<file path="src/rtl/pipeline_hazard_ctrl.sv">
// pipeline_hazard_ctrl: central hazard/forwarding controller for a 5-stage MIPS pipeline.
//   Produces EX operand forwarding selects, ID branch-compare forwarding selects, stage
//   hold/flush controls, and a multi-cycle (mul/div) EX occupancy FSM.
//   Optional feature macro: HAZ_PERF_EN enables saturating stall/flush perf counters;
//   without it stall_cnt/flush_cnt are tied to zero and no counter flops exist.
// Ports:
//   clock, reset_n                   clock, synchronous active-low reset
//   id_rs/id_rt, id_use_rs/id_use_rt ID-stage sources and their use flags
//   id_branch, id_jump, br_taken     control-flow info (branch stage per BR_IN_ID)
//   ex_rs/ex_rt/ex_rd, ex_regwrite, ex_memread, ex_mc_start   ID_EX fields
//   mem_rd, mem_regwrite, mem_memread                         EX_MEM fields
//   wb_rd, wb_regwrite                                        MEM_WB fields
//   fwd_a/fwd_b                      EX operand select: 00 regfile, 01 MEM_WB, 10 EX_MEM
//   fwd_id_a/fwd_id_b                ID compare operand from EX_MEM
//   pc_hold, if_id_hold, id_ex_hold, if_id_flush, id_ex_flush, ex_busy
//   stall_cnt, flush_cnt             perf counters
module pipeline_hazard_ctrl #(
  parameter int unsigned REG_AW   = 5,
  parameter int unsigned MC_LAT   = 4,
  parameter int unsigned BR_IN_ID = 1,
  parameter int unsigned CNT_W    = 16
) (
  input  logic              clock,
  input  logic              reset_n,
  input  logic [REG_AW-1:0] id_rs,
  input  logic [REG_AW-1:0] id_rt,
  input  logic              id_use_rs,
  input  logic              id_use_rt,
  input  logic              id_branch,
  input  logic              id_jump,
  input  logic              br_taken,
  input  logic [REG_AW-1:0] ex_rs,
  input  logic [REG_AW-1:0] ex_rt,
  input  logic [REG_AW-1:0] ex_rd,
  input  logic              ex_regwrite,
  input  logic              ex_memread,
  input  logic              ex_mc_start,
  input  logic [REG_AW-1:0] mem_rd,
  input  logic              mem_regwrite,
  input  logic              mem_memread,
  input  logic [REG_AW-1:0] wb_rd,
  input  logic              wb_regwrite,
  output logic [1:0]        fwd_a,
  output logic [1:0]        fwd_b,
  output logic              fwd_id_a,
  output logic              fwd_id_b,
  output logic              pc_hold,
  output logic              if_id_hold,
  output logic              id_ex_hold,
  output logic              if_id_flush,
  output logic              id_ex_flush,
  output logic              ex_busy,
  output logic [CNT_W-1:0]  stall_cnt,
  output logic [CNT_W-1:0]  flush_cnt
);

  localparam int unsigned CntW    = (MC_LAT > 2) ? $clog2(MC_LAT) : 1;
  localparam int unsigned LastCnt = (MC_LAT > 2) ? MC_LAT - 2 : 0;

  typedef enum logic {StIdle, StBusy} state_t;

  state_t          state_q;
  logic [CntW-1:0] cnt_q;
  logic            done_q;  // op in EX just finished; its still-high start must not retrigger

  // Register 0 never produces a match.
  function automatic logic hit(input logic [REG_AW-1:0] rd, input logic [REG_AW-1:0] rs);
    return (rd != '0) && (rd == rs);
  endfunction

  function automatic logic id_src_hit(input logic [REG_AW-1:0] rd);
    return (id_use_rs && hit(rd, id_rs)) || (id_use_rt && hit(rd, id_rt));
  endfunction

  logic mc_accept, busy, load_use, br_stall, redirect;

  always_comb begin
    mc_accept = (MC_LAT > 1) && (state_q == StIdle) && ex_mc_start && !done_q;
    busy      = mc_accept || (state_q == StBusy);
    load_use  = ex_memread && id_src_hit(ex_rd);
    br_stall  = (BR_IN_ID != 0) && id_branch &&
                ((ex_regwrite && id_src_hit(ex_rd)) || (mem_memread && id_src_hit(mem_rd)));
    redirect  = id_jump || (id_branch && br_taken);
  end

  always_comb begin
    fwd_a       = 2'b00;
    fwd_b       = 2'b00;
    fwd_id_a    = 1'b0;
    fwd_id_b    = 1'b0;
    pc_hold     = 1'b0;
    if_id_hold  = 1'b0;
    id_ex_hold  = 1'b0;
    if_id_flush = 1'b0;
    id_ex_flush = 1'b0;
    ex_busy     = 1'b0;
    if (reset_n) begin
      if (mem_regwrite && !mem_memread && hit(mem_rd, ex_rs)) fwd_a = 2'b10;
      else if (wb_regwrite && hit(wb_rd, ex_rs))              fwd_a = 2'b01;
      if (mem_regwrite && !mem_memread && hit(mem_rd, ex_rt)) fwd_b = 2'b10;
      else if (wb_regwrite && hit(wb_rd, ex_rt))              fwd_b = 2'b01;
      if (BR_IN_ID != 0) begin
        fwd_id_a = mem_regwrite && !mem_memread && hit(mem_rd, id_rs);
        fwd_id_b = mem_regwrite && !mem_memread && hit(mem_rd, id_rt);
      end
      if (busy) begin
        // Freeze everything up to EX; the datapath bubbles EX_MEM using ex_busy.
        ex_busy    = 1'b1;
        pc_hold    = 1'b1;
        if_id_hold = 1'b1;
        id_ex_hold = 1'b1;
      end else if (load_use || br_stall) begin
        pc_hold     = 1'b1;
        if_id_hold  = 1'b1;
        id_ex_flush = 1'b1;
      end else if (redirect) begin
        if_id_flush = 1'b1;
        if ((BR_IN_ID == 0) && id_branch && br_taken) id_ex_flush = 1'b1;
      end
    end
  end

  always_ff @(posedge clock) begin
    if (!reset_n) begin
      state_q <= StIdle;
      cnt_q   <= '0;
      done_q  <= 1'b0;
    end else begin
      unique case (state_q)
        StIdle: begin
          done_q <= 1'b0;
          if (mc_accept) begin
            if (MC_LAT == 2) begin
              done_q <= 1'b1;
            end else begin
              state_q <= StBusy;
              cnt_q   <= CntW'(1);
            end
          end
        end
        StBusy: begin
          if (cnt_q == CntW'(LastCnt)) begin
            state_q <= StIdle;
            done_q  <= 1'b1;
          end else begin
            cnt_q <= cnt_q + CntW'(1);
          end
        end
        default: state_q <= StIdle;
      endcase
    end
  end

`ifdef HAZ_PERF_EN
  logic [CNT_W-1:0] stall_q, flush_q;

  always_ff @(posedge clock) begin
    if (!reset_n) begin
      stall_q <= '0;
      flush_q <= '0;
    end else begin
      if ((pc_hold || if_id_hold || id_ex_hold) && (stall_q != '1)) stall_q <= stall_q + 1'b1;
      if ((if_id_flush || id_ex_flush) && (flush_q != '1))         flush_q <= flush_q + 1'b1;
    end
  end

  assign stall_cnt = stall_q;
  assign flush_cnt = flush_q;
`else
  assign stall_cnt = '0;
  assign flush_cnt = '0;
`endif

endmodule

</file>
<file path="config.mk">
export PLATFORM = asap7
export DESIGN_NAME = pipeline_hazard_ctrl
export DESIGN_NICKNAME = d
export VERILOG_FILES = /design/src/rtl/pipeline_hazard_ctrl.sv
export SDC_FILE = /design/constraint.sdc
export NUM_CORES = 1
export LEC_CHECK = 0
export BUFFER_PORTS_ARGS = -buffer_cell BUFx2_ASAP7_75t_R
export CORE_UTILIZATION = 33
export CORNER = BC
export CTS_CLUSTER_SIZE = 10
export DETAILED_ROUTE_END_ITERATION = 16
export PLACE_DENSITY = 0.67
export SKIP_CTS_REPAIR_TIMING = 1
export SYNTH_ARGS = -nofsm -noshare
export SYNTH_HDL_FRONTEND = slang
export SYNTH_SLANG_ARGS = --single-unit
</file>
<file path="constraint.sdc">
# times in ps, capacitances in fF
create_clock -name clock -period 320 [get_ports clock]
set_input_delay 64 -clock clock [delete_from_list [all_inputs] [get_ports clock]]
set_output_delay 64 -clock clock [all_outputs]
set_load 2 [all_outputs]
</file>
Word-level counts from Yosys, hierarchy flattened --
Index checks and enable logic that the tools add are counted.
Storage, ports and cells: logic and storage cells 82, output and inout bits 44, register bits 4
Operators by class: add/sub/neg operators 1, muxes and demuxes 27, bitwise operators 1, reduce and logical (&&, ||, !) cells 38, eq/ne operators 12
Operators with widths (count):
- == test 5 bit | 8
- logical AND 1 bit | 26
- two-way mux 1 bit | 18
- nonzero test 5 bit | 3
- two-way mux 2 bit | 6
- logical OR 1 bit | 6
- inequality test 2 bit, second input constant | 2
- one-hot mux 1 bit (2 select lines) | 2
- one-hot mux 2 bit (2 select lines) | 1
- adder 2 x 1 -> 2 bit, second input constant | 1
- == test 2 bit, second input constant | 1
- zero test 1 bit | 2
- inequality test 2 x 1 -> 1 bit, second input constant | 1
- AND reduction 2 bit | 1
- NOT 1 bit | 1

Logic depth before layout (Yosys ltp) --
Gate-level depths: netlist of run 1.
depth in word-level cells 11, mapped depth 6

Worst setup path before layout of run 1 --
Ideal clock, no wire load.
path type input to output, start input port mem_rd[4], end output port pc_hold, path slack 62.4 ps, data required time 256.0 ps, stages 6, buffers on the path 1, arrival 193.6 ps, cell sequence XNOR2x2 -> AND5x2 -> AND5x1 -> AO221x2 -> OA21x2 -> BUFx2
On the way: cells in the longest elaborated chain, start to end 11, elaborated cells between the ends (all ways) 15, those cells by class eq/ne: 2; mux: 3; reduce/logical: 10
Ends and longest elaborated chain:
- from (decl) | line 38 | input logic [REG_AW-1:0] mem_rd,
- == test 5 bit / nonzero test 5 bit (equally long branches) | line 68 | return (rd != '0) && (rd == rs);
- logical AND 1 bit | line 68
- logical AND 1 bit | line 72 | return (id_use_rs && hit(rd, id_rs)) || (id_use_rt && hit(rd, id_rt));
- logical OR 1 bit * | line 72
- logical AND 1 bit * | line 82 | ((ex_regwrite && id_src_hit(ex_rd)) || (mem_memread && id_src_hit(mem_rd)));
- logical OR 1 bit * | line 82
- logical AND 1 bit * | line 81 | br_stall = (BR_IN_ID != 0) && id_branch &&
- logical OR 1 bit * | line 112 | end else if (load_use || br_stall) begin
- two-way mux 1 bit * (3 in a row)
- to (decl) | line 47 | output logic pc_hold,
Mark *: on every way between the ends. The rest lies on a longest branch, timed or not.

Worst setup path after layout of run 1 --
start input port mem_rd[1], end output port id_ex_flush
On the way: cells in the longest elaborated chain, start to end 11, elaborated cells between the ends (all ways) 15, those cells by class eq/ne: 2; mux: 3; reduce/logical: 10
Ends and longest elaborated chain:
- == test 5 bit / nonzero test 5 bit (equally long branches) | line 68
- logical AND 1 bit | line 68
- logical AND 1 bit | line 72
- logical OR 1 bit * | line 72
- logical AND 1 bit * | line 82
- logical OR 1 bit * | line 82
- logical AND 1 bit * | line 81
- logical OR 1 bit * | line 112
- two-way mux 1 bit * | line 112
- two-way mux 1 bit * | line 106 | if (busy) begin
- two-way mux 1 bit * | line 97 | if (reset_n) begin
- to (decl) | line 51 | output logic id_ex_flush,
Marked as above.

==> impl_table.tex, run 1 <==
\begin{tabular}{lr}
\hline
Metric & Value \\
\hline
\multicolumn{2}{l}{\textbf{Synthesis}} \\
\quad Distinct cell type count of the synthesized netlist & 25 \\
\quad Synthesized area & 15.32 um2 \\
\quad Synthesized area per cell & between 0.1 and 0.15 um2 \\
\quad Post-Syn Instances & about 130 \\
\quad Count of warnings emitted by yosys & 1 \\
\quad Flops \& latches, synth & 4 \\
\quad Seq/Total Area, Yosys & 0.07612 \\
\multicolumn{2}{l}{\textbf{Final layout}} \\
\quad Number of inserted diodes & 0 \\
\quad Nets & 237 \\
\quad Non-filler cells in the finished layout & between 200 and 250 \\
\quad Relative area change from synthesis to final layout & 30.82\% \\
\quad Proportion of layout cells with a drive suffix above 1 & 0.5882 \\
\multicolumn{2}{l}{\textbf{STA}} \\
\quad Final setup margin & 37.30 ps \\
\quad Total negative slack & 0 ps \\
\quad Peak clock frequency supported by timing & approximately 3500 MHz \\
\quad Post-route clock period utilization & 0.8834 \\
\quad Slew @ Worst Pin & 39.26 ps \\
\quad Number of hold violations in the final report & 0 \\
\quad Setup repair after global routing missed its margin & false \\
\quad Relative slew margins & 0.8773 \\
\quad Final count of pins violating max slew & 0 \\
\quad Worst-case clock skew & 0.9691 ps \\
\quad Min Tclk post-route & 282.7 ps \\
\quad Number of endpoints failing setup at the final stage & 0 \\
\multicolumn{2}{l}{\textbf{Placement}} \\
\quad Final HPWL from detailed placement & about 340 um \\
\quad Place WS & 36.97 ps \\
\quad Count of input and output buffers & a little under 60 \\
\quad Routability cong. & around 0.5 \\
\quad DP Cell Count & between 200 and 250 \\
\multicolumn{2}{l}{\textbf{Floorplanning}} \\
\quad Placement Rows & 24 \\
\quad Initial standard-cell utilization of the core & 0.3503 \\
\quad Die outline area & 77.69 um2 \\
\quad Chip Width & just under 9 um \\
\quad Y dimension of the die & between 8 and 9 um \\
\quad IO Count & 92 \\
\quad Core region area & between 40 and 50 um2 \\
\multicolumn{2}{l}{\textbf{Power and ir drop}} \\
\quad Sw Pwr & roughly 41 uW \\
\quad Total internal power & 77.53 uW \\
\quad Register share of total power & 0.186 \\
\quad Leakage power & 12.76 nW \\
\quad Share of total power in combinational logic & 0.644 \\
\quad Net switching fraction of the power & 0.3452 \\
\quad Power Density & between 5000 and 6000 nW/um2 \\
\quad Peak ir drop on the vdd network & 0.8721 mV \\
\quad Clk network pwr share & 0.171 \\
\multicolumn{2}{l}{\textbf{Hold path}} \\
\quad Worst min-delay path category & flip-flop to flip-flop \\
\multicolumn{2}{l}{\textbf{Route}} \\
\quad M3 routed wirelength & $\sim$150 um \\
\quad Drt wl/cell & 1.540 um \\
\quad M4 wire length & roughly 50 um \\
\quad Total number of vias & around 1200 \\
\quad Initial detailed-routing violation count & 17 \\
\quad Final ANT Viol Nets & 0 \\
\quad M2 wire length & between 100 and 150 um \\
\quad Post-Route WL & between 300 and 400 um \\
\quad Number of detailed-routing iterations run before antenna repair & 2 \\
\quad Via-to-Cell Ratio & 5.298 \\
\quad Remaining design rule violation count & 0 \\
\multicolumn{2}{l}{\textbf{GRT}} \\
\quad Pin count of the biggest net entering global routing & 14 \\
\quad GR Overflow Total & 0 \\
\quad Via count of the first global-routing pass & 1351 \\
\quad First-pass GRT wire length & $\sim$570 um \\
\quad Global routing usage summed across all routing layers & 0.05749 \\
\multicolumn{2}{l}{\textbf{Clocking}} \\
\quad TritonCTS clock tree & done \\
\quad Clock Path Buffers & 2 \\
\quad Worst skew pair latency & roughly 26 ps \\
\quad Clock root buffer & BUFx2\_ASAP7\_75t\_R \\
\quad Clock slew at reported path FFs & between 7 and 8 ps \\
\quad Number of clock sinks & 4 \\
\quad Number of buffers inserted during clock tree synthesis & 3 \\
\quad H-tree depth & 1 \\
\multicolumn{2}{l}{\textbf{Setup path}} \\
\quad Startpoint-to-endpoint class of the critical path & primary input to output port \\
\quad Endpoint class of the critical path & output port \\
\quad Crit path required time & around 260 ps \\
\quad Data arrival time of the critical path & between 200 and 250 ps \\
\quad Worst Setup Start Kind & primary input \\
\quad Maximum fanout along the worst path & 5 \\
\multicolumn{2}{l}{\textbf{Outcome}} \\
\quad Result of the run & completed \\
\multicolumn{2}{l}{\textbf{Job}} \\
\quad Number of maximum-capacitance constraint violations & 0 \\
\hline
\end{tabular}
-- worst paths after layout --
path             start          end  slack (ps)  cells past startpoint
max          mem_rd[1]  id_ex_flush          37                      7
min             done_q       done_q          47                      2
max reg2reg    state_q     cnt_q[1]         192                      4
min reg2reg     done_q       done_q          47                      2
-- through the flow --
stage | power (mW) | cell area, um2 | hold WS, ps | utilization
2_1_floorplan | 0.08259 | 16.68 | 44.31 | -
3_3_place_gp | 0.09825 | 19.83 | 46.12 | 0.4533
3_5_place_dp | 0.09859 | 19.83 | 45.77 | 0.4533
4_1_cts | 0.1187 | 20.05 | 46.62 | 0.4583
5_1_grt | 0.1233 | 20.05 | 48.89 | 0.4583
6_report | 0.1184 | 20.05 | 46.98 | 0.4583
-- cells in the final DEF, fill, tap and decap left out, types with 3 or more instances in the layout --
cell type	synthesis	final
INVx1_ASAP7_75t_R	5	5
TIELOx1_ASAP7_75t_R	1	32
AO21x1_ASAP7_75t_R	3	3
AND2x2_ASAP7_75t_R	3	3
AND5x1_ASAP7_75t_R	3	3
XNOR2x1_ASAP7_75t_R	3	3
DFFHQNx1_ASAP7_75t_R	4	4
AND4x1_ASAP7_75t_R	7	7
AND3x1_ASAP7_75t_R	8	8
XNOR2x2_ASAP7_75t_R	38	38
BUFx2_ASAP7_75t_R	35	62
-- synthesized netlist by cell type --
master	count	share of area
TIELOx1_ASAP7_75t_R	1	0.0029
AND5x1_ASAP7_75t_R	3	0.023
NAND2x1_ASAP7_75t_R	2	0.011
AO32x1_ASAP7_75t_R	1	0.0076
NOR2x1_ASAP7_75t_R	1	0.0057
AO21x1_ASAP7_75t_R	3	0.017
AND2x2_ASAP7_75t_R	3	0.017
AND5x2_ASAP7_75t_R	2	0.038
AND3x1_ASAP7_75t_R	8	0.046
OA211x2_ASAP7_75t_R	1	0.0076
AOI21x1_ASAP7_75t_R	1	0.0076
DFFHQNx1_ASAP7_75t_R	4	0.076
OR4x1_ASAP7_75t_R	1	0.0067
AO221x2_ASAP7_75t_R	1	0.010
BUFx2_ASAP7_75t_R	35	0.17
OAI21x1_ASAP7_75t_R	1	0.0076
OR3x1_ASAP7_75t_R	2	0.011
AND4x1_ASAP7_75t_R	7	0.047
AND3x2_ASAP7_75t_R	1	0.0067
XNOR2x2_ASAP7_75t_R	38	0.40
OR5x1_ASAP7_75t_R	2	0.015
OA21x2_ASAP7_75t_R	2	0.013
XNOR2x1_ASAP7_75t_R	3	0.034
OAI22x1_ASAP7_75t_R	1	0.0095
INVx1_ASAP7_75t_R	5	0.014
-- final cells by class --
cell class	instances	area (um2)
fillers	255	23.69
inverters	5	0.2187
tie cells	32	1.400
repair buffers	59	4.301
well taps	48	1.400
multi-input cells	84	11.34
flip-flops and latches	4	1.166
clock buffers	3	0.2187
-- critical path, stage by stage --
cell	delay, ps
BUFx2_ASAP7_75t_R	18
XNOR2x1_ASAP7_75t_R	20
AND5x2_ASAP7_75t_R	31
AND5x1_ASAP7_75t_R	30
AO221x2_ASAP7_75t_R	20
AND3x2_ASAP7_75t_R	21
BUFx2_ASAP7_75t_R	15
-- sequential cells by signal, indices dropped and copies added (netlist names) --
signal,count
cnt_q,2
done_q,1
state_q,1
-- power by group through the flow --
stage | sequential [mW] | combinational, mW | clock [mW]
after floorplan | 0.0222 | 0.0604 | 0
after global placement | 0.0223 | 0.0759 | 0
after detailed placement | 0.0224 | 0.0762 | 0
after CTS | 0.0220 | 0.0763 | 0.0204
after global routing | 0.0221 | 0.0796 | 0.0216
final | 0.0220 | 0.0762 | 0.0202
-- logic make-up (layout without fill, tap and decap cells) --
logic type             count (synthesis)  after routing  share of synthesized area
AND/OR/NAND/NOR                       32             32                     0.2274
buffers and inverters                 40             67                     0.1808
other                                  1             32                   0.002854
flip-flops                             4              4                    0.07612
XOR/XNOR                              41             41                     0.4320
AO/OA/AOI/OAI                         11             11                    0.08088
-- layer usage --
metal / vias up / track usage
M1: 491 / -
M2: 577 / 0.1040
M3: 117 / 0.1045
M4: 56 / 0.03779
M5: 2 / 0.03842
M6: 2 / 0
M7: - / 0
Note: power is estimated with default switching activity, not from simulation.
==> run 2, diff against run 1 <==
--- a/config.mk
+++ b/config.mk
@@ -6,11 +6,13 @@
 export NUM_CORES = 1
 export LEC_CHECK = 0
 export BUFFER_PORTS_ARGS = -buffer_cell BUFx2_ASAP7_75t_R
-export CORE_UTILIZATION = 33
+export CELL_PAD_IN_SITES_DETAIL_PLACEMENT = 0
+export CELL_PAD_IN_SITES_GLOBAL_PLACEMENT = 2
+export CORE_UTILIZATION = 24
 export CORNER = BC
 export CTS_CLUSTER_SIZE = 10
 export DETAILED_ROUTE_END_ITERATION = 16
-export PLACE_DENSITY = 0.67
+export PLACE_DENSITY_LB_ADDON = 0.1
 export SKIP_CTS_REPAIR_TIMING = 1
 export SYNTH_ARGS = -nofsm -noshare
 export SYNTH_HDL_FRONTEND = slang
==> impl_table.tex, run 2 (synthesis results as in run 1) <==
\begin{tabular}{lr}
\hline
Metric & Value \\
\hline
\multicolumn{2}{l}{\textbf{Route}} \\
\quad Remaining design rule violation count & 0 \\
\quad Number of detailed-routing iterations run before antenna repair & 2 \\
\quad Final ANT Viol Nets & 0 \\
\quad Drt wl/cell & approximately 1.7 um \\
\quad Initial detailed-routing violation count & 14 \\
\quad Post-Route WL & 411 um \\
\quad Total number of vias & $\sim$1300 \\
\quad Via-to-Cell Ratio & slightly above 5 \\
\multicolumn{2}{l}{\textbf{Clocking}} \\
\quad Worst skew pair latency & about 25 ps \\
\quad Clock slew at reported path FFs & 7 ps \\
\quad Number of buffers inserted during clock tree synthesis & 3 \\
\quad Clock Path Buffers & 2 \\
\quad TritonCTS clock tree & done \\
\quad Number of clock sinks & 4 \\
\quad H-tree depth & 1 \\
\quad Clock root buffer & BUFx2\_ASAP7\_75t\_R \\
\multicolumn{2}{l}{\textbf{Final layout}} \\
\quad Finished layout cell area & 20.34 um2 \\
\quad Most common library cell in the layout ignoring fill and taps & BUFx2\_ASAP7\_75t\_R \\
\quad Number of inserted diodes & 0 \\
\quad Proportion of layout cells with a drive suffix above 1 & 0.5882 \\
\quad Registers with the most flip-flops & cnt\_q x2, done\_q x1, state\_q x1 \\
\quad Largest register by flop count & cnt\_q \\
\quad Relative area change from synthesis to final layout & 32.73\% \\
\quad Number of inserted filler cells in the final layout & between 300 and 400 \\
\quad Nets & $\sim$240 \\
\quad Most frequent cells in the layout & 62 x BUFx2\_ASAP7\_75t\_R, 38 x XNOR2x2\_ASAP7\_75t\_R, 32 x TIELOx1\_ASAP7\_75t\_R \\
\quad Flip-flop count of the largest register, all copies and words added & 2 \\
\multicolumn{2}{l}{\textbf{Hold path}} \\
\quad Worst min-delay path category & flip-flop to flip-flop \\
\quad Start point of the worst min-delay path & done\_q \\
\quad Worst hold stages & 2 \\
\quad Worst-case hold path end point & done\_q \\
\multicolumn{2}{l}{\textbf{Setup path}} \\
\quad Reg-to-reg critical path endpoint & cnt\_q[1] \\
\quad Endpoint class of the critical path & output port \\
\quad Data arrival time of the critical path & approximately 220 ps \\
\quad Startpoint of the lowest-slack register-to-register path & state\_q \\
\quad Maximum fanout along the worst path & 5 \\
\quad Startpoint-to-endpoint class of the critical path & primary input to output port \\
\quad Launch point of the worst path & mem\_rd[1] \\
\quad Worst setup slack for register-to-register paths & $\sim$190 ps \\
\quad Worst Setup Start Kind & primary input \\
\quad Register-to-Register Path Depth & 4 \\
\quad Crit path required time & $\sim$260 ps \\
\multicolumn{2}{l}{\textbf{STA}} \\
\quad Final-layout worst hold slack & about 47 ps \\
\quad Number of endpoints failing setup at the final stage & 0 \\
\quad Post-route clock period utilization & 0.8867 \\
\quad Worst-case clock skew & 1.053 ps \\
\quad Peak clock frequency supported by timing & $\sim$3500 MHz \\
\quad Slew @ Worst Pin & around 40 ps \\
\quad Final count of pins violating max slew & 0 \\
\quad Number of hold violations in the final report & 0 \\
\quad Relative slew margins & 0.8761 \\
\quad Min Tclk post-route & roughly 280 ps \\
\quad Total negative slack & 0 ps \\
\quad Setup repair after global routing missed its margin & false \\
\multicolumn{2}{l}{\textbf{Floorplanning}} \\
\quad IO Count & 92 \\
\quad Y dimension of the die & roughly 10 um \\
\quad Core region area & just over 60 um2 \\
\quad Initial standard-cell utilization of the core & 0.2465 \\
\quad Placement Rows & 29 \\
\quad Chip Width & 9.990 um \\
\quad Die outline area & roughly 100 um2 \\
\multicolumn{2}{l}{\textbf{Power and ir drop}} \\
\quad Power Density & slightly below 6000 nW/um2 \\
\quad Post-layout power & between 100 and 150 uW \\
\quad Peak ir drop on the vdd network & about 0.93 mV \\
\quad Leakage power & between 10 and 15 nW \\
\multicolumn{2}{l}{\textbf{Job}} \\
\quad Number of maximum-capacitance constraint violations & 0 \\
\multicolumn{2}{l}{\textbf{Outcome}} \\
\quad Result of the run & completed \\
\multicolumn{2}{l}{\textbf{GRT}} \\
\quad First-pass GRT wire length & $\sim$630 um \\
\quad Global routing usage summed across all routing layers & 0.04996 \\
\quad Pin count of the biggest net entering global routing & 14 \\
\quad Via count of the first global-routing pass & around 1400 \\
\quad GR Overflow Total & 0 \\
\multicolumn{2}{l}{\textbf{Placement}} \\
\quad Count of input and output buffers & 59 \\
\quad Routability cong. & about 0.5 \\
\quad Placed cell areas & about 20 um2 \\
\quad Final HPWL from detailed placement & approximately 380 um \\
\hline
\end{tabular}
run 2: cell counts in the layout (fill, tap and decap cells not counted):
Identical to the previous run, type by type.
run 2: worst max path at each step:
stage | to | slack (ps) | depth (start not counted)
2_1_floorplan | pc_hold | 62 | 6
3_3_place_gp | id_ex_flush | 38 | 7
3_5_place_dp | id_ex_flush | 36 | 7
4_1_cts | id_ex_flush | 36 | 7
5_1_grt | id_ex_flush | 32 | 7
6_report | id_ex_flush | 36 | 7
run 2: worst max-delay path: stages:
cell,delay [ps]
BUFx2_ASAP7_75t_R,18
XNOR2x1_ASAP7_75t_R,20
AND5x2_ASAP7_75t_R,31
AND5x1_ASAP7_75t_R,30
AO221x2_ASAP7_75t_R,20
AND3x2_ASAP7_75t_R,21
BUFx2_ASAP7_75t_R,15
run 2: power breakdown:
| part | internal (mW) | switching (mW) | leakage, nW |
|---|---|---|---|
| logic | 0.0447 | 0.0321 | 12.0 |
| registers | 0.0205 | 0.00148 | 0.643 |
| clock network | 0.0123 | 0.00760 | 0.130 |
| total | 0.0775 | 0.0412 | 12.8 |
run 2: stage by stage:
| step | std cells | util | worst slack (ps) |
|---|---|---|---|
| after floorplan | 160 | - | 62.43 |
| after global placement | 242 | 0.3237 | 37.64 |
| after detailed placement | 242 | 0.3237 | 35.75 |
| after CTS | 245 | 0.3272 | 35.75 |
| after global routing | 245 | 0.3272 | 31.70 |
| final | 245 | 0.3272 | 36.27 |
run 2: routing by layer:
layer  global-route usage  up-vias  routed length [um]
M7                      0        -                   0
M6                      0        0                   0
M5                0.03342        0                  42
M4                0.03246       51                  54
M3                0.09114      113                 175
M2                0.09014      616                 138
M1                      -      492                   -
run 2: area by class of cell:
type	count	area, um2	area share
Clock buffer	3	0.2187	0.01075
Inverter	5	0.2187	0.01075
Multi-Input combinational cell	84	11.34	0.5577
Sequential cell	4	1.166	0.05735
Tap cell	58	1.691	0.08315
Tie cell	32	1.400	0.06882
Timing Repair Buffer	59	4.301	0.2115
==> run 3, diff against run 2 <==
--- a/config.mk
+++ b/config.mk
@@ -8,6 +8,8 @@
 export BUFFER_PORTS_ARGS = -buffer_cell BUFx2_ASAP7_75t_R
 export CELL_PAD_IN_SITES_DETAIL_PLACEMENT = 0
 export CELL_PAD_IN_SITES_GLOBAL_PLACEMENT = 2
+export CORE_ASPECT_RATIO = 0.6
+export CORE_MARGIN = 1
 export CORE_UTILIZATION = 24
 export CORNER = BC
 export CTS_CLUSTER_SIZE = 10
==> impl_table.tex, run 3 (synthesis results as in run 1) <==
\begin{tabular}{lr}
\hline
Metric & Value \\
\hline
\multicolumn{2}{l}{\textbf{Final layout}} \\
\quad Storage element area & between 1 and 1.5 um2 \\
\quad Relative area change from synthesis to final layout & 30.06\% \\
\quad Number of inserted diodes & 0 \\
\quad Flip-flop count of the largest register, all copies and words added & 2 \\
\quad Most frequent cells in the layout & 62 x BUFx2\_ASAP7\_75t\_R, 38 x XNOR2x2\_ASAP7\_75t\_R, 32 x TIELOx1\_ASAP7\_75t\_R \\
\quad Multi-input logic area & between 10 and 15 um2 \\
\quad Proportion of layout cells with a drive suffix above 1 & 0.5882 \\
\quad Number of inserted filler cells in the final layout & approximately 300 \\
\quad Non-filler cells in the finished layout & about 230 \\
\quad Nets & around 240 \\
\quad Registers with the most flip-flops & cnt\_q x2, done\_q x1, state\_q x1 \\
\quad Most common library cell in the layout ignoring fill and taps & BUFx2\_ASAP7\_75t\_R \\
\quad Final core utilization & 0.3270 \\
\quad Largest register by flop count & cnt\_q \\
\multicolumn{2}{l}{\textbf{GRT}} \\
\quad GR Overflow Total & 0 \\
\quad Via count of the first global-routing pass & approximately 1300 \\
\quad Pin count of the biggest net entering global routing & 14 \\
\quad First-pass GRT wire length & approximately 630 um \\
\quad Global routing usage summed across all routing layers & 0.04917 \\
\multicolumn{2}{l}{\textbf{STA}} \\
\quad Total negative slack & 0 ps \\
\quad Final setup margin & between 30 and 40 ps \\
\quad Final count of pins violating max slew & 0 \\
\quad Relative slew margins & 0.8776 \\
\quad Number of hold violations in the final report & 0 \\
\quad Post-route clock period utilization & 0.8857 \\
\quad Final-layout worst hold slack & 45.93 ps \\
\quad Setup repair after global routing missed its margin & false \\
\quad Number of endpoints failing setup at the final stage & 0 \\
\quad Peak clock frequency supported by timing & between 3000 and 4000 MHz \\
\quad Slew @ Worst Pin & around 39 ps \\
\quad Min Tclk post-route & approximately 280 ps \\
\quad Worst-case clock skew & $\sim$0.74 ps \\
\multicolumn{2}{l}{\textbf{Placement}} \\
\quad Count of input and output buffers & around 60 \\
\quad DP Cell Count & between 200 and 250 \\
\quad Place WS & approximately 36 ps \\
\quad Final HPWL from detailed placement & roughly 390 um \\
\quad Routability cong. & about 0.6 \\
\multicolumn{2}{l}{\textbf{Floorplanning}} \\
\quad Chip Width & $\sim$12 um \\
\quad Die outline area & 100.8 um2 \\
\quad IO Count & just over 90 \\
\quad Core region area & between 60 and 70 um2 \\
\quad Placement Rows & 22 \\
\quad Initial standard-cell utilization of the core & 0.2514 \\
\quad Y dimension of the die & between 8 and 9 um \\
\multicolumn{2}{l}{\textbf{Setup path}} \\
\quad Data arrival time of the critical path & 219 ps \\
\quad Startpoint of the lowest-slack register-to-register path & state\_q \\
\quad Register-to-Register Path Depth & 4 \\
\quad Reg-to-reg critical path endpoint & cnt\_q[1] \\
\quad Maximum cell stage delay along the critical path & between 30 and 40 ps \\
\quad Cell family contributing the most delay on the critical path & simple AND/OR/NAND/NOR gates \\
\quad Crit path required time & about 260 ps \\
\quad Series of cell instances along the critical path & BUFx2 -> XNOR2x1 -> AND5x2 -> AND5x1 -> AO221x2 -> AND3x2 -> BUFx2 \\
\quad Endpoint class of the critical path & output port \\
\quad Cell count along the critical path & 7 \\
\quad Most frequent CP cell & BUFx2\_ASAP7\_75t\_R \\
\quad Critical-path cell with the highest stage delay & AND5x2\_ASAP7\_75t\_R \\
\quad Count of buffering cells on the critical path with inverters included & 2 \\
\quad Worst Setup Start Kind & primary input \\
\quad Worst setup slack for register-to-register paths & 192 ps \\
\quad Maximum fanout along the worst path & 5 \\
\quad Startpoint-to-endpoint class of the critical path & primary input to output port \\
\quad End point of the critical path & id\_ex\_flush \\
\quad Launch point of the worst path & mem\_rd[2] \\
\multicolumn{2}{l}{\textbf{Power and ir drop}} \\
\quad Peak ir drop on the vdd network & around 2.1 mV \\
\quad Power Density & between 5000 and 6000 nW/um2 \\
\quad Leakage power & approximately 13 nW \\
\multicolumn{2}{l}{\textbf{Clocking}} \\
\quad TritonCTS clock tree & done \\
\quad Worst skew pair latency & 25 ps \\
\quad Number of buffers inserted during clock tree synthesis & 3 \\
\quad Number of clock sinks & 4 \\
\quad H-tree depth & 1 \\
\quad Clock Path Buffers & 2 \\
\quad Clock root buffer & BUFx2\_ASAP7\_75t\_R \\
\quad Clock slew at reported path FFs & between 7 and 8 ps \\
\multicolumn{2}{l}{\textbf{Route}} \\
\quad Total number of vias & 1282 \\
\quad Via-to-Cell Ratio & approximately 5.5 \\
\quad Final ANT Viol Nets & 0 \\
\quad Drt wl/cell & about 1.8 um \\
\quad Remaining design rule violation count & 0 \\
\quad Initial detailed-routing violation count & 10 \\
\quad Number of detailed-routing iterations run before antenna repair & 2 \\
\quad Post-Route WL & roughly 410 um \\
\multicolumn{2}{l}{\textbf{Job}} \\
\quad Number of maximum-capacitance constraint violations & 0 \\
\multicolumn{2}{l}{\textbf{Hold path}} \\
\quad Worst min-delay path category & flip-flop to flip-flop \\
\quad Worst hold stages & 2 \\
\multicolumn{2}{l}{\textbf{Outcome}} \\
\quad Result of the run & completed \\
\hline
\end{tabular}
-- run 3: metrics by stage --
step                power (mW)  instance area, um2
CTS                     0.1188               19.93
detailed placement     0.09928               19.71
floorplan              0.08259               16.68
global route            0.1234               19.93
global placement       0.09946               19.71
finish                  0.1189               19.93
-- run 3: report_power, final --
part           switching, mW  internal [mW]
Sequential           0.00149         0.0205
Clock                0.00751         0.0123
Combinational         0.0323         0.0447
-- run 3: worst min path at each step --
stage                         to  slack (ps)   start
after floorplan           done_q          44  done_q
after global placement    done_q          46  done_q
after detailed placement  done_q          46  done_q
after CTS                 done_q          46  done_q
after global routing      done_q          49  done_q
final                     done_q          46  done_q
-- run 3: cell type report --
cell class              instances  share of cell area
inverters                       5             0.01097
flip-flops and latches          4             0.05852
clock buffers                   3             0.01097
tie cells                      32             0.07023
well taps                      44             0.06437
repair buffers                 59              0.2158
multi-input cells              84              0.5691
-- run 3: layer usage --
metal / vias to the layer above / global-route usage / wire [um]
M7: - / 0 / 0
M3: 126 / 0.06775 / 132
M4: 54 / 0.03011 / 70
M1: 490 / - / -
M5: 0 / 0.03733 / 49
M2: 612 / 0.1127 / 161
M6: 0 / 0 / 0
-- run 3: worst min-delay path, cell delays in order (launching register included) --
cell	delay, ps
DFFHQNx1_ASAP7_75t_R	38
OAI21x1_ASAP7_75t_R	7
AND3x1_ASAP7_75t_R	12
